`config.mk`:
```
export PLATFORM = ihp-sg13g2
export DESIGN_NAME = dc_frame_line_scheduler_flat
export DESIGN_NICKNAME = d
export VERILOG_FILES = /design/src/rtl/dc_frame_line_scheduler_pkg.sv /design/src/rtl/dc_frame_line_scheduler_if.sv /design/src/rtl/dc_frame_line_scheduler_req_bridge.sv /design/src/rtl/dc_frame_line_scheduler.sv /design/src/flat_wrapper.sv
export SDC_FILE = /design/constraint.sdc
export NUM_CORES = 1
export LEC_CHECK = 0
export BUFFER_PORTS_ARGS = -buffer_cell sg13g2_buf_4
export CAP_MARGIN = 20
export CORE_MARGIN = 25
export CORE_UTILIZATION = 35
export DETAILED_ROUTE_END_ITERATION = 10
export GPL_TIMING_DRIVEN = 0
export PLACE_DENSITY = 0.56
export SLEW_MARGIN = 20
export SYNTH_ARGS = -nofsm -noshare
export SYNTH_HDL_FRONTEND = slang
export SYNTH_SLANG_ARGS = --single-unit
```
`constraint.sdc`:
```
create_clock -name clk -period 1.65 [get_ports clk]
set_input_delay 0.165 -clock clk [delete_from_list [all_inputs] [get_ports clk]]
set_output_delay 0.165 -clock clk [all_outputs]
set_load 0.005 [all_outputs]
```
`src/rtl/dc_frame_line_scheduler_pkg.sv`:
```
// Shared types and default widths for the frame/line scheduler.
package dc_sched_pkg;

  localparam int SCR_SIZE_WIDTH_DEF     = 12;
  localparam int TEX_SIZE_WIDTH_DEF     = 12;
  localparam int LINE_NUMBER_WIDTH_DEF  = 12;
  localparam int UNDERRUN_CNT_WIDTH_DEF = 8;

  typedef enum logic [1:0] {
    WAIT_FRAME,
    ISSUE_CTL,
    RUN_LINE,
    FRAME_DONE
  } sched_state_e;

endpackage

```
`src/rtl/dc_frame_line_scheduler_if.sv`:
```
// IPU control, texture-request and line-fetch handshakes around the scheduler.
interface dc_frame_line_scheduler_if
  import dc_sched_pkg::*;
#(
  parameter int SCR_W = SCR_SIZE_WIDTH_DEF,
  parameter int TEX_W = TEX_SIZE_WIDTH_DEF,
  parameter int LN_W  = LINE_NUMBER_WIDTH_DEF
) ();

  logic             ctl_valid;
  logic             ctl_ready;
  logic [SCR_W-1:0] ctl_screen_y;
  logic             status_done;
  logic             tex_request_valid;
  logic             tex_request_ready;
  logic [TEX_W-1:0] tex_request_y;
  logic             line_data_valid;
  logic             line_data_ready;
  logic [LN_W-1:0]  line_number;

  modport master (
    output ctl_valid, ctl_screen_y, tex_request_ready, line_data_valid, line_number,
    input  ctl_ready, status_done, tex_request_valid, tex_request_y, line_data_ready
  );

  modport slave (
    input  ctl_valid, ctl_screen_y, tex_request_ready, line_data_valid, line_number,
    output ctl_ready, status_done, tex_request_valid, tex_request_y, line_data_ready
  );

endinterface

```
`src/rtl/dc_frame_line_scheduler_req_bridge.sv`:
```
// One-entry valid/ready register; the held entry always drains, new entries
// are taken only while accept_en_i is set.
module dc_req_bridge #(
  parameter int IN_W  = 12,
  parameter int OUT_W = 12
) (
  input  logic             clk,
  input  logic             nrst,
  input  logic             en_i,
  input  logic             accept_en_i,
  input  logic             in_valid_i,
  output logic             in_ready_o,
  input  logic [IN_W-1:0]  in_data_i,
  output logic             out_valid_o,
  input  logic             out_ready_i,
  output logic [OUT_W-1:0] out_data_o
);

  logic             valid_q;
  logic [OUT_W-1:0] data_q;

  assign in_ready_o  = accept_en_i & ~valid_q;
  assign out_valid_o = valid_q;
  assign out_data_o  = data_q;

  always_ff @(posedge clk or negedge nrst) begin
    if (!nrst) begin
      valid_q <= 1'b0;
      data_q  <= '0;
    end else if (en_i) begin
      if (in_valid_i && in_ready_o) begin
        valid_q <= 1'b1;
        data_q  <= OUT_W'(in_data_i);
      end else if (out_ready_i) begin
        valid_q <= 1'b0;
      end
    end
  end

endmodule

```
`src/rtl/dc_frame_line_scheduler.sv`:
```
// Walks the IPU through one output frame line by line, bridging texture-line
// requests to the fetch unit and tracking frame completion and underruns.
//
//   state      | meaning
//   WAIT_FRAME | idle, waiting for vertical-blanking falling edge
//   ISSUE_CTL  | presenting ctl for line y to the IPU
//   RUN_LINE   | IPU working on line y, waiting for status_done
//   FRAME_DONE | frame_finished pulse cycle
module dc_frame_line_scheduler
  import dc_sched_pkg::*;
#(
  parameter int SCR_SIZE_WIDTH     = SCR_SIZE_WIDTH_DEF,
  parameter int TEX_SIZE_WIDTH     = TEX_SIZE_WIDTH_DEF,
  parameter int LINE_NUMBER_WIDTH  = LINE_NUMBER_WIDTH_DEF,
  parameter int UNDERRUN_CNT_WIDTH = UNDERRUN_CNT_WIDTH_DEF
) (
  input  logic                          clk,
  input  logic                          nrst,
  input  logic                          en_i,
  input  logic                          vertical_blanking_i,
  input  logic [SCR_SIZE_WIDTH-1:0]     cfg_screen_height_i,
  dc_frame_line_scheduler_if.master     bus,
  output logic                          frame_finished_o,
  output logic                          frame_underrun_o,
  output logic [UNDERRUN_CNT_WIDTH-1:0] underrun_count_o
);

  sched_state_e                  state_q;
  logic [SCR_SIZE_WIDTH-1:0]     y_q;
  logic [SCR_SIZE_WIDTH-1:0]     h_q;
  logic                          vblank_prev_q;
  logic                          ctl_valid_q;
  logic                          frame_finished_q;
  logic                          frame_underrun_q;
  logic [UNDERRUN_CNT_WIDTH-1:0] underrun_cnt_q;

  logic frame_start;
  logic vblank_rise;
  logic last_line;
  logic cnt_sat;

  assign frame_start = vblank_prev_q & ~vertical_blanking_i;
  assign vblank_rise = ~vblank_prev_q & vertical_blanking_i;
  assign last_line   = (y_q == h_q - SCR_SIZE_WIDTH'(1));
  assign cnt_sat     = &underrun_cnt_q;

  always_ff @(posedge clk or negedge nrst) begin
    if (!nrst) begin
      state_q          <= WAIT_FRAME;
      y_q              <= '0;
      h_q              <= '0;
      vblank_prev_q    <= 1'b1;
      ctl_valid_q      <= 1'b0;
      frame_finished_q <= 1'b0;
      frame_underrun_q <= 1'b0;
      underrun_cnt_q   <= '0;
    end else if (en_i) begin
      vblank_prev_q    <= vertical_blanking_i;
      frame_finished_q <= 1'b0;
      case (state_q)
        WAIT_FRAME: begin
          if (frame_start) begin
            h_q              <= cfg_screen_height_i;
            y_q              <= '0;
            frame_underrun_q <= 1'b0;
            if (cfg_screen_height_i == '0) begin
              frame_finished_q <= 1'b1;
            end else begin
              ctl_valid_q <= 1'b1;
              state_q     <= ISSUE_CTL;
            end
          end
        end
        ISSUE_CTL: begin
          if (vblank_rise) begin
            frame_underrun_q <= 1'b1;
            if (!cnt_sat) underrun_cnt_q <= underrun_cnt_q + 1'b1;
            ctl_valid_q <= 1'b0;
            state_q     <= WAIT_FRAME;
          end else if (bus.ctl_ready) begin
            ctl_valid_q <= 1'b0;
            state_q     <= RUN_LINE;
          end
        end
        RUN_LINE: begin
          // Finishing the last line beats a coincident vblank rise.
          if (bus.status_done && last_line) begin
            frame_finished_q <= 1'b1;
            state_q          <= FRAME_DONE;
          end else if (vblank_rise) begin
            frame_underrun_q <= 1'b1;
            if (!cnt_sat) underrun_cnt_q <= underrun_cnt_q + 1'b1;
            state_q <= WAIT_FRAME;
          end else if (bus.status_done) begin
            y_q         <= y_q + SCR_SIZE_WIDTH'(1);
            ctl_valid_q <= 1'b1;
            state_q     <= ISSUE_CTL;
          end
        end
        FRAME_DONE: state_q <= WAIT_FRAME;
        default:    state_q <= WAIT_FRAME;
      endcase
    end
  end

  dc_req_bridge #(
    .IN_W  (TEX_SIZE_WIDTH),
    .OUT_W (LINE_NUMBER_WIDTH)
  ) u_req_bridge (
    .clk         (clk),
    .nrst        (nrst),
    .en_i        (en_i),
    .accept_en_i (state_q != WAIT_FRAME),
    .in_valid_i  (bus.tex_request_valid),
    .in_ready_o  (bus.tex_request_ready),
    .in_data_i   (bus.tex_request_y),
    .out_valid_o (bus.line_data_valid),
    .out_ready_i (bus.line_data_ready),
    .out_data_o  (bus.line_number)
  );

  assign bus.ctl_valid    = ctl_valid_q;
  assign bus.ctl_screen_y = y_q;
  assign frame_finished_o = frame_finished_q;
  assign frame_underrun_o = frame_underrun_q;
  assign underrun_count_o = underrun_cnt_q;

endmodule

```
`src/flat_wrapper.sv`:
```
// flat-port wrapper written by rule: the top's interface ports become plain ports
module dc_frame_line_scheduler_flat import dc_sched_pkg::*;
#(
  parameter int SCR_SIZE_WIDTH     = SCR_SIZE_WIDTH_DEF,
  parameter int TEX_SIZE_WIDTH     = TEX_SIZE_WIDTH_DEF,
  parameter int LINE_NUMBER_WIDTH  = LINE_NUMBER_WIDTH_DEF,
  parameter int UNDERRUN_CNT_WIDTH = UNDERRUN_CNT_WIDTH_DEF
)
  (clk, nrst, en_i, vertical_blanking_i, cfg_screen_height_i, frame_finished_o, frame_underrun_o, underrun_count_o, bus_ctl_valid, bus_ctl_screen_y, bus_tex_request_ready, bus_line_data_valid, bus_line_number, bus_ctl_ready, bus_status_done, bus_tex_request_valid, bus_tex_request_y, bus_line_data_ready);
  dc_frame_line_scheduler_if bus_i ();
  input  logic clk;
  input  logic nrst;
  input  logic en_i;
  input  logic vertical_blanking_i;
  input  logic [SCR_SIZE_WIDTH-1:0] cfg_screen_height_i;
  output logic frame_finished_o;
  output logic frame_underrun_o;
  output logic [UNDERRUN_CNT_WIDTH-1:0] underrun_count_o;
  output wire logic [$bits(bus_i.ctl_valid)-1:0] bus_ctl_valid;
  output wire logic [$bits(bus_i.ctl_screen_y)-1:0] bus_ctl_screen_y;
  output wire logic [$bits(bus_i.tex_request_ready)-1:0] bus_tex_request_ready;
  output wire logic [$bits(bus_i.line_data_valid)-1:0] bus_line_data_valid;
  output wire logic [$bits(bus_i.line_number)-1:0] bus_line_number;
  input wire logic [$bits(bus_i.ctl_ready)-1:0] bus_ctl_ready;
  input wire logic [$bits(bus_i.status_done)-1:0] bus_status_done;
  input wire logic [$bits(bus_i.tex_request_valid)-1:0] bus_tex_request_valid;
  input wire logic [$bits(bus_i.tex_request_y)-1:0] bus_tex_request_y;
  input wire logic [$bits(bus_i.line_data_ready)-1:0] bus_line_data_ready;
  assign bus_ctl_valid = bus_i.ctl_valid;
  assign bus_ctl_screen_y = bus_i.ctl_screen_y;
  assign bus_tex_request_ready = bus_i.tex_request_ready;
  assign bus_line_data_valid = bus_i.line_data_valid;
  assign bus_line_number = bus_i.line_number;
  assign bus_i.ctl_ready = bus_ctl_ready;
  assign bus_i.status_done = bus_status_done;
  assign bus_i.tex_request_valid = bus_tex_request_valid;
  assign bus_i.tex_request_y = bus_tex_request_y;
  assign bus_i.line_data_ready = bus_line_data_ready;
  dc_frame_line_scheduler #(.SCR_SIZE_WIDTH(SCR_SIZE_WIDTH), .TEX_SIZE_WIDTH(TEX_SIZE_WIDTH), .LINE_NUMBER_WIDTH(LINE_NUMBER_WIDTH), .UNDERRUN_CNT_WIDTH(UNDERRUN_CNT_WIDTH)) u_core (.clk(clk), .nrst(nrst), .en_i(en_i), .vertical_blanking_i(vertical_blanking_i), .cfg_screen_height_i(cfg_screen_height_i), .bus(bus_i), .frame_finished_o(frame_finished_o), .frame_underrun_o(frame_underrun_o), .underrun_count_o(underrun_count_o));
endmodule
```
==> impl_metrics.ini, run 1 <==
[routing]
via_count = 2473
ant_nets = 0
wl_um = 11700
routed_via_density = 6.14
detail_route.wl_per_cell_um = 29.0
drt_iter0_markers = 130
drt_drc_violations_left = 0
drtPass1Iterations = 4

[clocking]
ctsRootBufferMaster = sg13g2_buf_4
clock_latency_ns = 0.24
cts.sink_count = 51
h-tree-depth = 3
cts.clk_slew.worst_paths_ns = 0.05
cts_buffer_depth = 2
number_of_buffers_added_by_the_clock_tree_synthesis_step = 9
post_cts_hold_buffer_count = 0
cts_tree = built

[grt]
pin_count_of_the_biggest_net_entering_global_routing = 9
initial_antenna_violation_count = 0
grt_pass1_vias = 2518
globalRoute.totalOverflow = 0
grt_first_pass_wirelength_um = 17700
grt_util_all_layers = 0.0552

[yosys]
yosysWarningCount = 1
yosys_register_bits = 51
synth.area.top_cells = sg13g2_dfrbpq_1 (49%), sg13g2_mux2_1 (11%), sg13g2_o21ai_1 (6.1%)
netlist_area_um2 = 5050
postSynthNetCount = 315
synth_top_cell_by_area = sg13g2_dfrbpq_1
syn_inst = 283
synthesis.area_per_instance_um2 = 17.8
synth.top_cell.area_share = 0.495
postSynth.topFlopCell = sg13g2_dfrbpq_1
share_of_synthesized_area_occupied_by_flip_flops_and_latches = 0.495
ys_types = 30

[finish]
fin_area_um2 = 6570
fillCellCount = 844
proportion_of_layout_cells_with_a_drive_suffix_above_1 = 0.258
layoutNonFillerInstCount = 403
multiInputGateArea_um2 = 2460
design.final.nets = 432
sequential_cell_area_in_the_final_layout_um2 = 2510
areaGrowthSynthToFinish_pct = 30.1
diodes = 0
mostFrequentLayoutCell = sg13g2_buf_4
most-common-layout-cells = sg13g2_buf_4 (80), sg13g2_dfrbpq_1 (46), sg13g2_buf_1 (34), sg13g2_o21ai_1 (34), sg13g2_mux2_1 (31)

[timing]
period_minus_slack_ns = 1.60
max_clock_freq_ghz = 0.625
unrepaired_setup_endpoints_after_global_routing = yes
timing.final.hold_violations = 0
drv_fanout = 0
clock-skew-final_ns = 0.00560
final_setup_tns_ns = 0
max-slew-margin-rel = 0.863
slew_violations = 0
final_min_period_over_clock_period = 0.970
whs_ns = 0.0820
worst_slew_pin_slew_ns = 0.345
final_setup_violating_endpoints = 0
layout_setup_ws_ns = 0.0491

[flow_run]
max_cap_viol_count = 0

[power_and_ir_drop]
p_sw_mw = 1.15
leak_nw = 503
pwr_density_cell_nw_per_um2 = 676
pwr-share-seq = 0.571
peakVddDrop_mv = 9.34
power.internal_mw = 3.29
share_clk_of_total_power = 0.112
switching_share_of_power = 0.260
combPwrFrac = 0.317

[die]
placementRows = 31
x_dimension_of_the_die_um = 170
well_tap_count = 0
dieHeight_um = 170
design.die.area_um2 = 28900
core_region_area_um2 = 14000
start_util = 0.361
ioPinCount = 69

[worst_setup_path]
slowest_delay_ns = 0.22
r2r-start = u_core.h_q[1]$_DFFE_PN0P_
crit_fanout = 5
timing_worst_setup_path_type = register to register
critPathBufInv = 1
path_cells = nor4_2, nand3b_1, xnor2_1, nand4_1, buf_1, or3_1, o21ai_1, a21o_1
worstPathArrival_ns = 1.73
timing.critical_path.slowest_stage_cell = sg13g2_nor4_2
path_delay_family = simple AND/OR/NAND/NOR gates
worst_setup_path_start_kind = register
endpoint_kind = register
critical_path_required_ns = 1.78
crit_path_start = u_core.h_q[1]$_DFFE_PN0P_

[place]
placedCellCount = 368
hpwl_um = 8970
buffer_ports.inserted = 68
dp_worst_setup_slack_ns = -0.315
gp_routability_congestion = 0.495
placedInstanceArea_um2 = 6160

[hold_path]
hold_start = cfg_screen_height_i[4]
timing.hold.worst.class = input port to register

[outcome]
run_status = finished, final reports clean
## routing by layer
metal / routed length [um] / vias up / GRT usage
Metal5: 5 / - / 0
Metal4: 99 / 2 / 0
Metal3: 4890 / 36 / 0.0846
Metal2: 6710 / 1135 / 0.142
Metal1: - / 1300 / -
## layout make-up
cell class | count | share of cell area
timing repair buffer | 106 | 0.201
sequential | 51 | 0.382
clock inverter | 5 | 0.00414
inverter | 9 | 0.00746
buffer | 9 | 0.0116
multi-input combinational | 214 | 0.374
clock buffer | 9 | 0.0199
## registers in the layout, summed over array words and instances (netlist names)
register / cells
u_core.u_req_bridge.out_valid_o: 1
u_core.frame_finished_o: 1
u_core.h_q: 12
u_core.underrun_count_o: 8
u_core.state_q: 2
u_core.bus.ctl_screen_y: 12
u_core.u_req_bridge.out_data_o: 12
u_core.frame_underrun_o: 1
u_core.vblank_prev_q: 1
u_core.bus.ctl_valid: 1
## path summary, 6_finish.rpt
check	to	slack (ns)	depth (start not counted)
min	u_core.h_q[4]$_DFFE_PN0P_	0.08	3
max reg2reg	u_core.state_q[0]$_DFFE_PN0P_	0.05	8
min reg2reg	u_core.frame_underrun_o$_DFFE_PN0P_	0.29	2
min in group asynchronous	u_core.state_q[1]$_DFFE_PN0P_	0.35	2
max	u_core.state_q[0]$_DFFE_PN0P_	0.05	8
max in group asynchronous	u_core.h_q[4]$_DFFE_PN0P_	0.97	3
## per-stage QoR
step	utilization	power (mW)
4_1_cts	0.457	4.43
3_3_place_gp	0.431	3.83
6_report	0.469	4.44
5_1_grt	0.469	4.69
3_5_place_dp	0.440	3.88
2_1_floorplan	-	3.22
## logic make-up after synthesis
| group | count (synthesis) | share of synthesized area |
|---|---|---|
| muxes | 31 | 0.111 |
| buffers and inverters | 18 | 0.0234 |
| AOI/OAI and AO/OA | 54 | 0.104 |
| DFF | 51 | 0.495 |
| xor gates and xnor gates | 15 | 0.0431 |
| and+or+nand+nor | 114 | 0.224 |
## worst min-delay path, cell delays in order
cell,delay [ns]
sg13g2_buf_4,0.06
sg13g2_nand2_1,0.03
sg13g2_o21ai_1,0.04
## what timing repair did
action / 4_1_cts / 5_1_grt
setup buffers: 6 / 15
gates resized for setup: 12 / 15
pin swaps: 7 / 23
hold endpoints to repair: 0 / 0
setup endpoints to repair: 34 / 35
## cell usage after synthesis, drive strengths merged (5+ instances only)
| library cell | number |
|---|---|
| nand3b | 6 |
| nand4 | 11 |
| and2 | 9 |
| nor2 | 18 |
| nor3 | 7 |
| a21oi | 11 |
| inv | 9 |
| mux2 | 31 |
| nor4 | 6 |
| dfrbpq | 51 |
| o21ai | 34 |
| nand2b | 5 |
| and3 | 6 |
| buf | 9 |
| xnor2 | 11 |
| or3 | 6 |
| a21o | 6 |
| nand3 | 13 |
| nand2 | 17 |
## power groups by stage
| stage | Clock, mW | Sequential (mW) | Combinational (mW) |
|---|---|---|---|
| after global routing | 0.565 | 2.58 | 1.55 |
| after detailed placement | 0 | 2.55 | 1.33 |
| after CTS | 0.516 | 2.54 | 1.37 |
| after floorplan | 0 | 2.49 | 0.728 |
| final | 0.497 | 2.54 | 1.41 |
| after global placement | 0 | 2.56 | 1.27 |
(Power assumes the default switching activity.)
==> run 2: changes to the inputs <==
Settings changed: CORE_UTILIZATION 35 to 55, PLACE_DENSITY 0.56 to 0.82.
==> run 2 against run 1 <==
Compared with the run above:
- the run now ends with setup timing unresolved
- via count up 1.5%
- design area fell by 0.22%
- flip-flop and latch count is the same
- clock power decreased by 1%
- power about the same
- sequential share of layout area grew 0.11 points
- largest power group unchanged
==> impl_metrics.ini, run 2 (same netlist as run 1, synthesis figures left out) <==
[worst_setup_path]
worst_setup_path_start_kind = register
r2r-start = u_core.h_q[1]$_DFFE_PN0P_
timing_worst_setup_path_type = register to register
worstPathArrival_ns = 1.77
worstRegToRegCells = 10
timing.critical_path.slowest_stage_cell = sg13g2_dfrbpq_2
path_cells = nor4_2, buf_1, nor2_1, o21ai_1, and3_2, or4_1, buf_8, buf_1, nand4_1, xnor2_1
slowest_delay_ns = 0.22
timing.critical_path.mode_cell = sg13g2_buf_1
critical_path_required_ns = 1.77
endpoint = u_core.underrun_count_o[1]$_DFFE_PN0P_
crit_fanout = 8
regToRegSetupSlack_ns = -0.003
endpoint_kind = register
timing.rr.end = u_core.underrun_count_o[1]$_DFFE_PN0P_
crit_path_start = u_core.h_q[1]$_DFFE_PN0P_

[finish]
mostFrequentLayoutCell = sg13g2_buf_4
most-common-layout-cells = sg13g2_buf_4 (79), sg13g2_dfrbpq_1 (45), sg13g2_buf_1 (37)
areaGrowthSynthToFinish_pct = 29.8
proportion_of_layout_cells_with_a_drive_suffix_above_1 = 0.255
diodes = 0
final_core_utilization = 0.760
design.final.nets = 433

[power_and_ir_drop]
leak_nw = 176
report.power.total_mw = 4.44
pwr_density_cell_nw_per_um2 = 678
peakVddDrop_mv = 6.11

[timing]
unrepaired_setup_endpoints_after_global_routing = yes
period_minus_slack_ns = 1.65
clock-skew-final_ns = 0.00613
drv_fanout = 0
final_min_period_over_clock_period = 1.00
worst_slew_pin_slew_ns = 0.346
max_clock_freq_ghz = 0.605
slew_violations = 0
max-slew-margin-rel = 0.862
final_setup_violating_endpoints = 1
layout_setup_ws_ns = -0.00316
final_setup_tns_ns = -0.00316
timing.final.hold_violations = 0

[clocking]
clock_latency_ns = 0.24
number_of_buffers_added_by_the_clock_tree_synthesis_step = 9
cts.sink_count = 51
ctsRootBufferMaster = sg13g2_buf_4
cts.clk_slew.worst_paths_ns = 0.05
h-tree-depth = 3
cts_buffer_depth = 2
cts_tree = built

[place]
hpwl_um = 9020
buffer_ports.inserted = 68
gp_routability_congestion = 0.515

[routing]
metal3_length_um = 4690
drt_drc_violations_left = 0
via_count = 2509
dr_wl_metal4_um = 428
wl_metal2_um = 6420
drt_iter0_markers = 208
ant_nets = 0
drtPass1Iterations = 4
detail_route.wl_per_cell_um = 28.7
routed_via_density = 6.21
wl_um = 11600

[grt]
grt_first_pass_wirelength_um = 17700
gr-usage-metal4 = 0.00171
metal2_usage = 0.198
grt-busiest-layer = Metal2
pin_count_of_the_biggest_net_entering_global_routing = 9
grt_util_all_layers = 0.0749
use_metal3 = 0.110
grt_pass1_vias = 2554
globalRoute.totalOverflow = 0
initial_antenna_violation_count = 0

[flow_run]
max_cap_viol_count = 0

[die]
core_region_area_um2 = 8620
well_tap_count = 0
start_util = 0.586
dieHeight_um = 146
design.die.area_um2 = 21300
placementRows = 24
ioPinCount = 69
x_dimension_of_the_die_um = 146

[outcome]
run_status = complete, but fails checks
failed_checks = setup timing

[hold_path]
timing.hold.worst.class = input port to register
[run 2: final cells by class]
cell class | instances | area [um^2]
plain buffers | 9 | 83.5
clock buffers | 9 | 131
clock inverters | 5 | 27.2
fillers | 373 | 2070
inverters | 9 | 49.0
multi-input cells | 214 | 2460
flip-flops and latches | 51 | 2510
repair buffers | 107 | 1300
[run 2: critical path: cells and delay by family, from the launching register on]
family / cells / cell delay, ns
flip-flops: 1 / 0.22
buffers and inverters: 3 / 0.29
XOR/XNOR: 1 / 0.12
AND/OR/NAND/NOR: 5 / 0.74
AO/OA/AOI/OAI: 1 / 0.16
[run 2: how the worst min path moves through the flow]
stage | from | to | depth (start not counted)
after floorplan | vertical_blanking_i | u_core.vblank_prev_q$_DFFE_PN1P_ | 1
after global placement | u_core.frame_underrun_o$_DFFE_PN0P_ | u_core.frame_underrun_o$_DFFE_PN0P_ | 2
after detailed placement | u_core.frame_underrun_o$_DFFE_PN0P_ | u_core.frame_underrun_o$_DFFE_PN0P_ | 2
after CTS | cfg_screen_height_i[4] | u_core.h_q[4]$_DFFE_PN0P_ | 3
after global routing | cfg_screen_height_i[4] | u_core.h_q[4]$_DFFE_PN0P_ | 3
final | cfg_screen_height_i[4] | u_core.h_q[4]$_DFFE_PN0P_ | 3
[run 2: layer usage]
layer	share of wire	vias up
Metal3	0.40	75
Metal2	0.55	1133
Metal4	0.037	4
Metal5	0.0061	-
Metal1	-	1297
[run 2: power breakdown]
part	internal [mW]	total (mW)	switching (mW)
clock network	0.210	0.492	0.281
registers	2.27	2.55	0.277
logic	0.802	1.40	0.601
[run 2: through the flow]
stage,cells,hold WS [ns],setup slack [ns],area (um^2)
2_1_floorplan,283,0.237,0.139,5050
3_3_place_gp,351,0.276,-0.0800,6040
3_5_place_dp,370,0.279,-0.241,6170
4_1_cts,386,0.0860,-0.00141,6370
5_1_grt,404,0.0640,-0.0686,6550
6_report,404,0.0941,-0.00316,6550
[run 2: timing repair]
item / 4_1_cts / 5_1_grt
hold endpoints to repair: 0 / 0
pin swaps: 3 / 14
endpoints found under the setup margin: 30 / 34
setup buffers: 2 / 18
hold buffers: 0 / 0
resized for setup: 6 / 18
==> run 3: changes to the inputs <==
Settings changed: CORE_UTILIZATION 55 to 53, PLACE_DENSITY 0.82 to 0.79.
==> run 3 against run 2 <==
Compared with the run above:
- the flow still finishes with violations (setup timing)
- clock-buffer cell count stayed put
- worst hold slack worse by 0.0046 ns
- clock power hardly changed
- fmax hardly changed
==> impl_metrics.ini, run 3 (same netlist as run 1, synthesis figures left out) <==
[outcome]
run_status = complete, but fails checks
failed_checks = setup timing

[place]
hpwl_um = 8790
buffer_ports.inserted = 68
gp_routability_congestion = 0.526

[worst_setup_path]
critPathBufInv = 2
endpoint_kind = register
critical_path_required_ns = 1.78
crit_path_start = u_core.h_q[6]$_DFFE_PN0P_
worstPathArrival_ns = 1.78
worst_setup_path_start_kind = register
crit_fanout = 7
path_cells = nor4_2, nand3_1, mux2_1, buf_1, nand2_2, nor4_2, buf_2, nand2b_2, mux2_1
slowest_delay_ns = 0.22
r2r-start = u_core.h_q[6]$_DFFE_PN0P_
timing.critical_path.slowest_stage_cell = sg13g2_dfrbpq_2
timing_worst_setup_path_type = register to register
path_delay_family = simple AND/OR/NAND/NOR gates

[grt]
grt_util_all_layers = 0.0732
pin_count_of_the_biggest_net_entering_global_routing = 9
grt_first_pass_wirelength_um = 17600
grt_pass1_vias = 2550
globalRoute.totalOverflow = 0
initial_antenna_violation_count = 0

[timing]
timing.final.hold_violations = 0
period_minus_slack_ns = 1.65
worst_slew_pin_slew_ns = 0.358
layout_setup_ws_ns = -0.00401
final_min_period_over_clock_period = 1.00
unrepaired_setup_endpoints_after_global_routing = yes
final_setup_violating_endpoints = 1
drv_fanout = 0
clock-skew-final_ns = 0.00549
max-slew-margin-rel = 0.857
slew_violations = 0
max_clock_freq_ghz = 0.605

[power_and_ir_drop]
peakVddDrop_mv = 7.07
leak_nw = 212
pwr_density_cell_nw_per_um2 = 682
report.power.total_mw = 4.44

[finish]
areaGrowthSynthToFinish_pct = 29.0
design.final.nets = 428
mostFrequentLayoutCell = sg13g2_buf_4
diodes = 0
most-common-layout-cells = sg13g2_buf_4 (79), sg13g2_dfrbpq_1 (43), sg13g2_buf_1 (34), sg13g2_o21ai_1 (34), sg13g2_mux2_1 (31)
proportion_of_layout_cells_with_a_drive_suffix_above_1 = 0.253
final_core_utilization = 0.711
fillCellCount = 425

[clocking]
cts_buffer_depth = 2
h-tree-depth = 3
ctsRootBufferMaster = sg13g2_buf_4
cts.clk_slew.worst_paths_ns = 0.05
cts_tree = built
cts.sink_count = 51
clock_latency_ns = 0.24
number_of_buffers_added_by_the_clock_tree_synthesis_step = 9

[flow_run]
max_cap_viol_count = 0

[die]
placementRows = 25
dieHeight_um = 148
ioPinCount = 69
x_dimension_of_the_die_um = 148
well_tap_count = 0
design.die.area_um2 = 21800
core_region_area_um2 = 9160
start_util = 0.551

[hold_path]
hold_start = cfg_screen_height_i[4]
timing.hold.worst.class = input port to register

[routing]
via_count = 2556
wl_um = 11600
routed_via_density = 6.41
drtPass1Iterations = 4
detail_route.wl_per_cell_um = 29.0
drt_iter0_markers = 256
drt_drc_violations_left = 0
ant_nets = 0
[run 3: layer usage]
metal   track usage  routed length (um)  vias to the layer above
Metal1            -                   -                     1290
Metal5            0                   0                        -
Metal4      0.00127                 403                        0
Metal3        0.107                4840                       84
Metal2        0.195                6320                     1182
[run 3: through the flow]
stage          worst slack (ns)  area [um^2]  hold slack (ns)  cells   TNS, ns
6_report               -0.00401         6510           0.0895    399  -0.00401
5_1_grt                  -0.114         6510           0.0636    399     -1.46
4_1_cts                 0.00368         6360           0.0732    385         0
3_5_place_dp             -0.315         6170            0.288    369     -4.45
3_3_place_gp             -0.149         6040            0.279    351     -1.68
2_1_floorplan             0.139         5050            0.237    283         0
[run 3: area by class of cell]
| class | instances | area, um^2 | area share |
|---|---|---|---|
| multi-input combinational | 214 | 2450 | 0.376 |
| clock buffer | 9 | 131 | 0.0201 |
| timing repair buffer | 103 | 1270 | 0.196 |
| clock inverter | 5 | 27.2 | 0.00418 |
| sequential | 51 | 2510 | 0.386 |
| inverter | 9 | 49.0 | 0.00752 |
| buffer | 8 | 67.1 | 0.0103 |
[run 3: worst register-to-register path, delay by kind of cell, from the launching register on]
family | cells | stage delay (ns)
AND/OR/NAND/NOR | 5 | 0.73
buffers and inverters | 2 | 0.22
flip-flops | 1 | 0.22
multiplexers | 2 | 0.37
[run 3: what timing repair did]
action	4_1_cts	5_1_grt
pin swaps	3	17
hold buffers	0	0
setup buffers	2	15
hold endpoints to repair	0	0
resized for setup	9	13
endpoints found under the setup margin	34	33
[run 3: power breakdown]
group          switching (mW)  total (mW)  internal, mW
Clock                   0.283       0.493         0.210
Sequential              0.276        2.55          2.27
Combinational           0.598        1.40         0.800
Total                    1.16        4.44          3.28
[run 3: final timing paths]
kind	endpoint	cells past startpoint	slack, ns
max in group asynchronous	u_core.underrun_count_o[1]$_DFFE_PN0P_	4	0.83
min reg2reg	u_core.frame_underrun_o$_DFFE_PN0P_	2	0.30
min	u_core.h_q[4]$_DFFE_PN0P_	3	0.09
min in group asynchronous	u_core.underrun_count_o[4]$_DFFE_PN0P_	2	0.26
max reg2reg	u_core.bus.ctl_screen_y[0]$_DFFE_PN0P_	9	-0.004
max	u_core.bus.ctl_screen_y[0]$_DFFE_PN0P_	9	-0.004
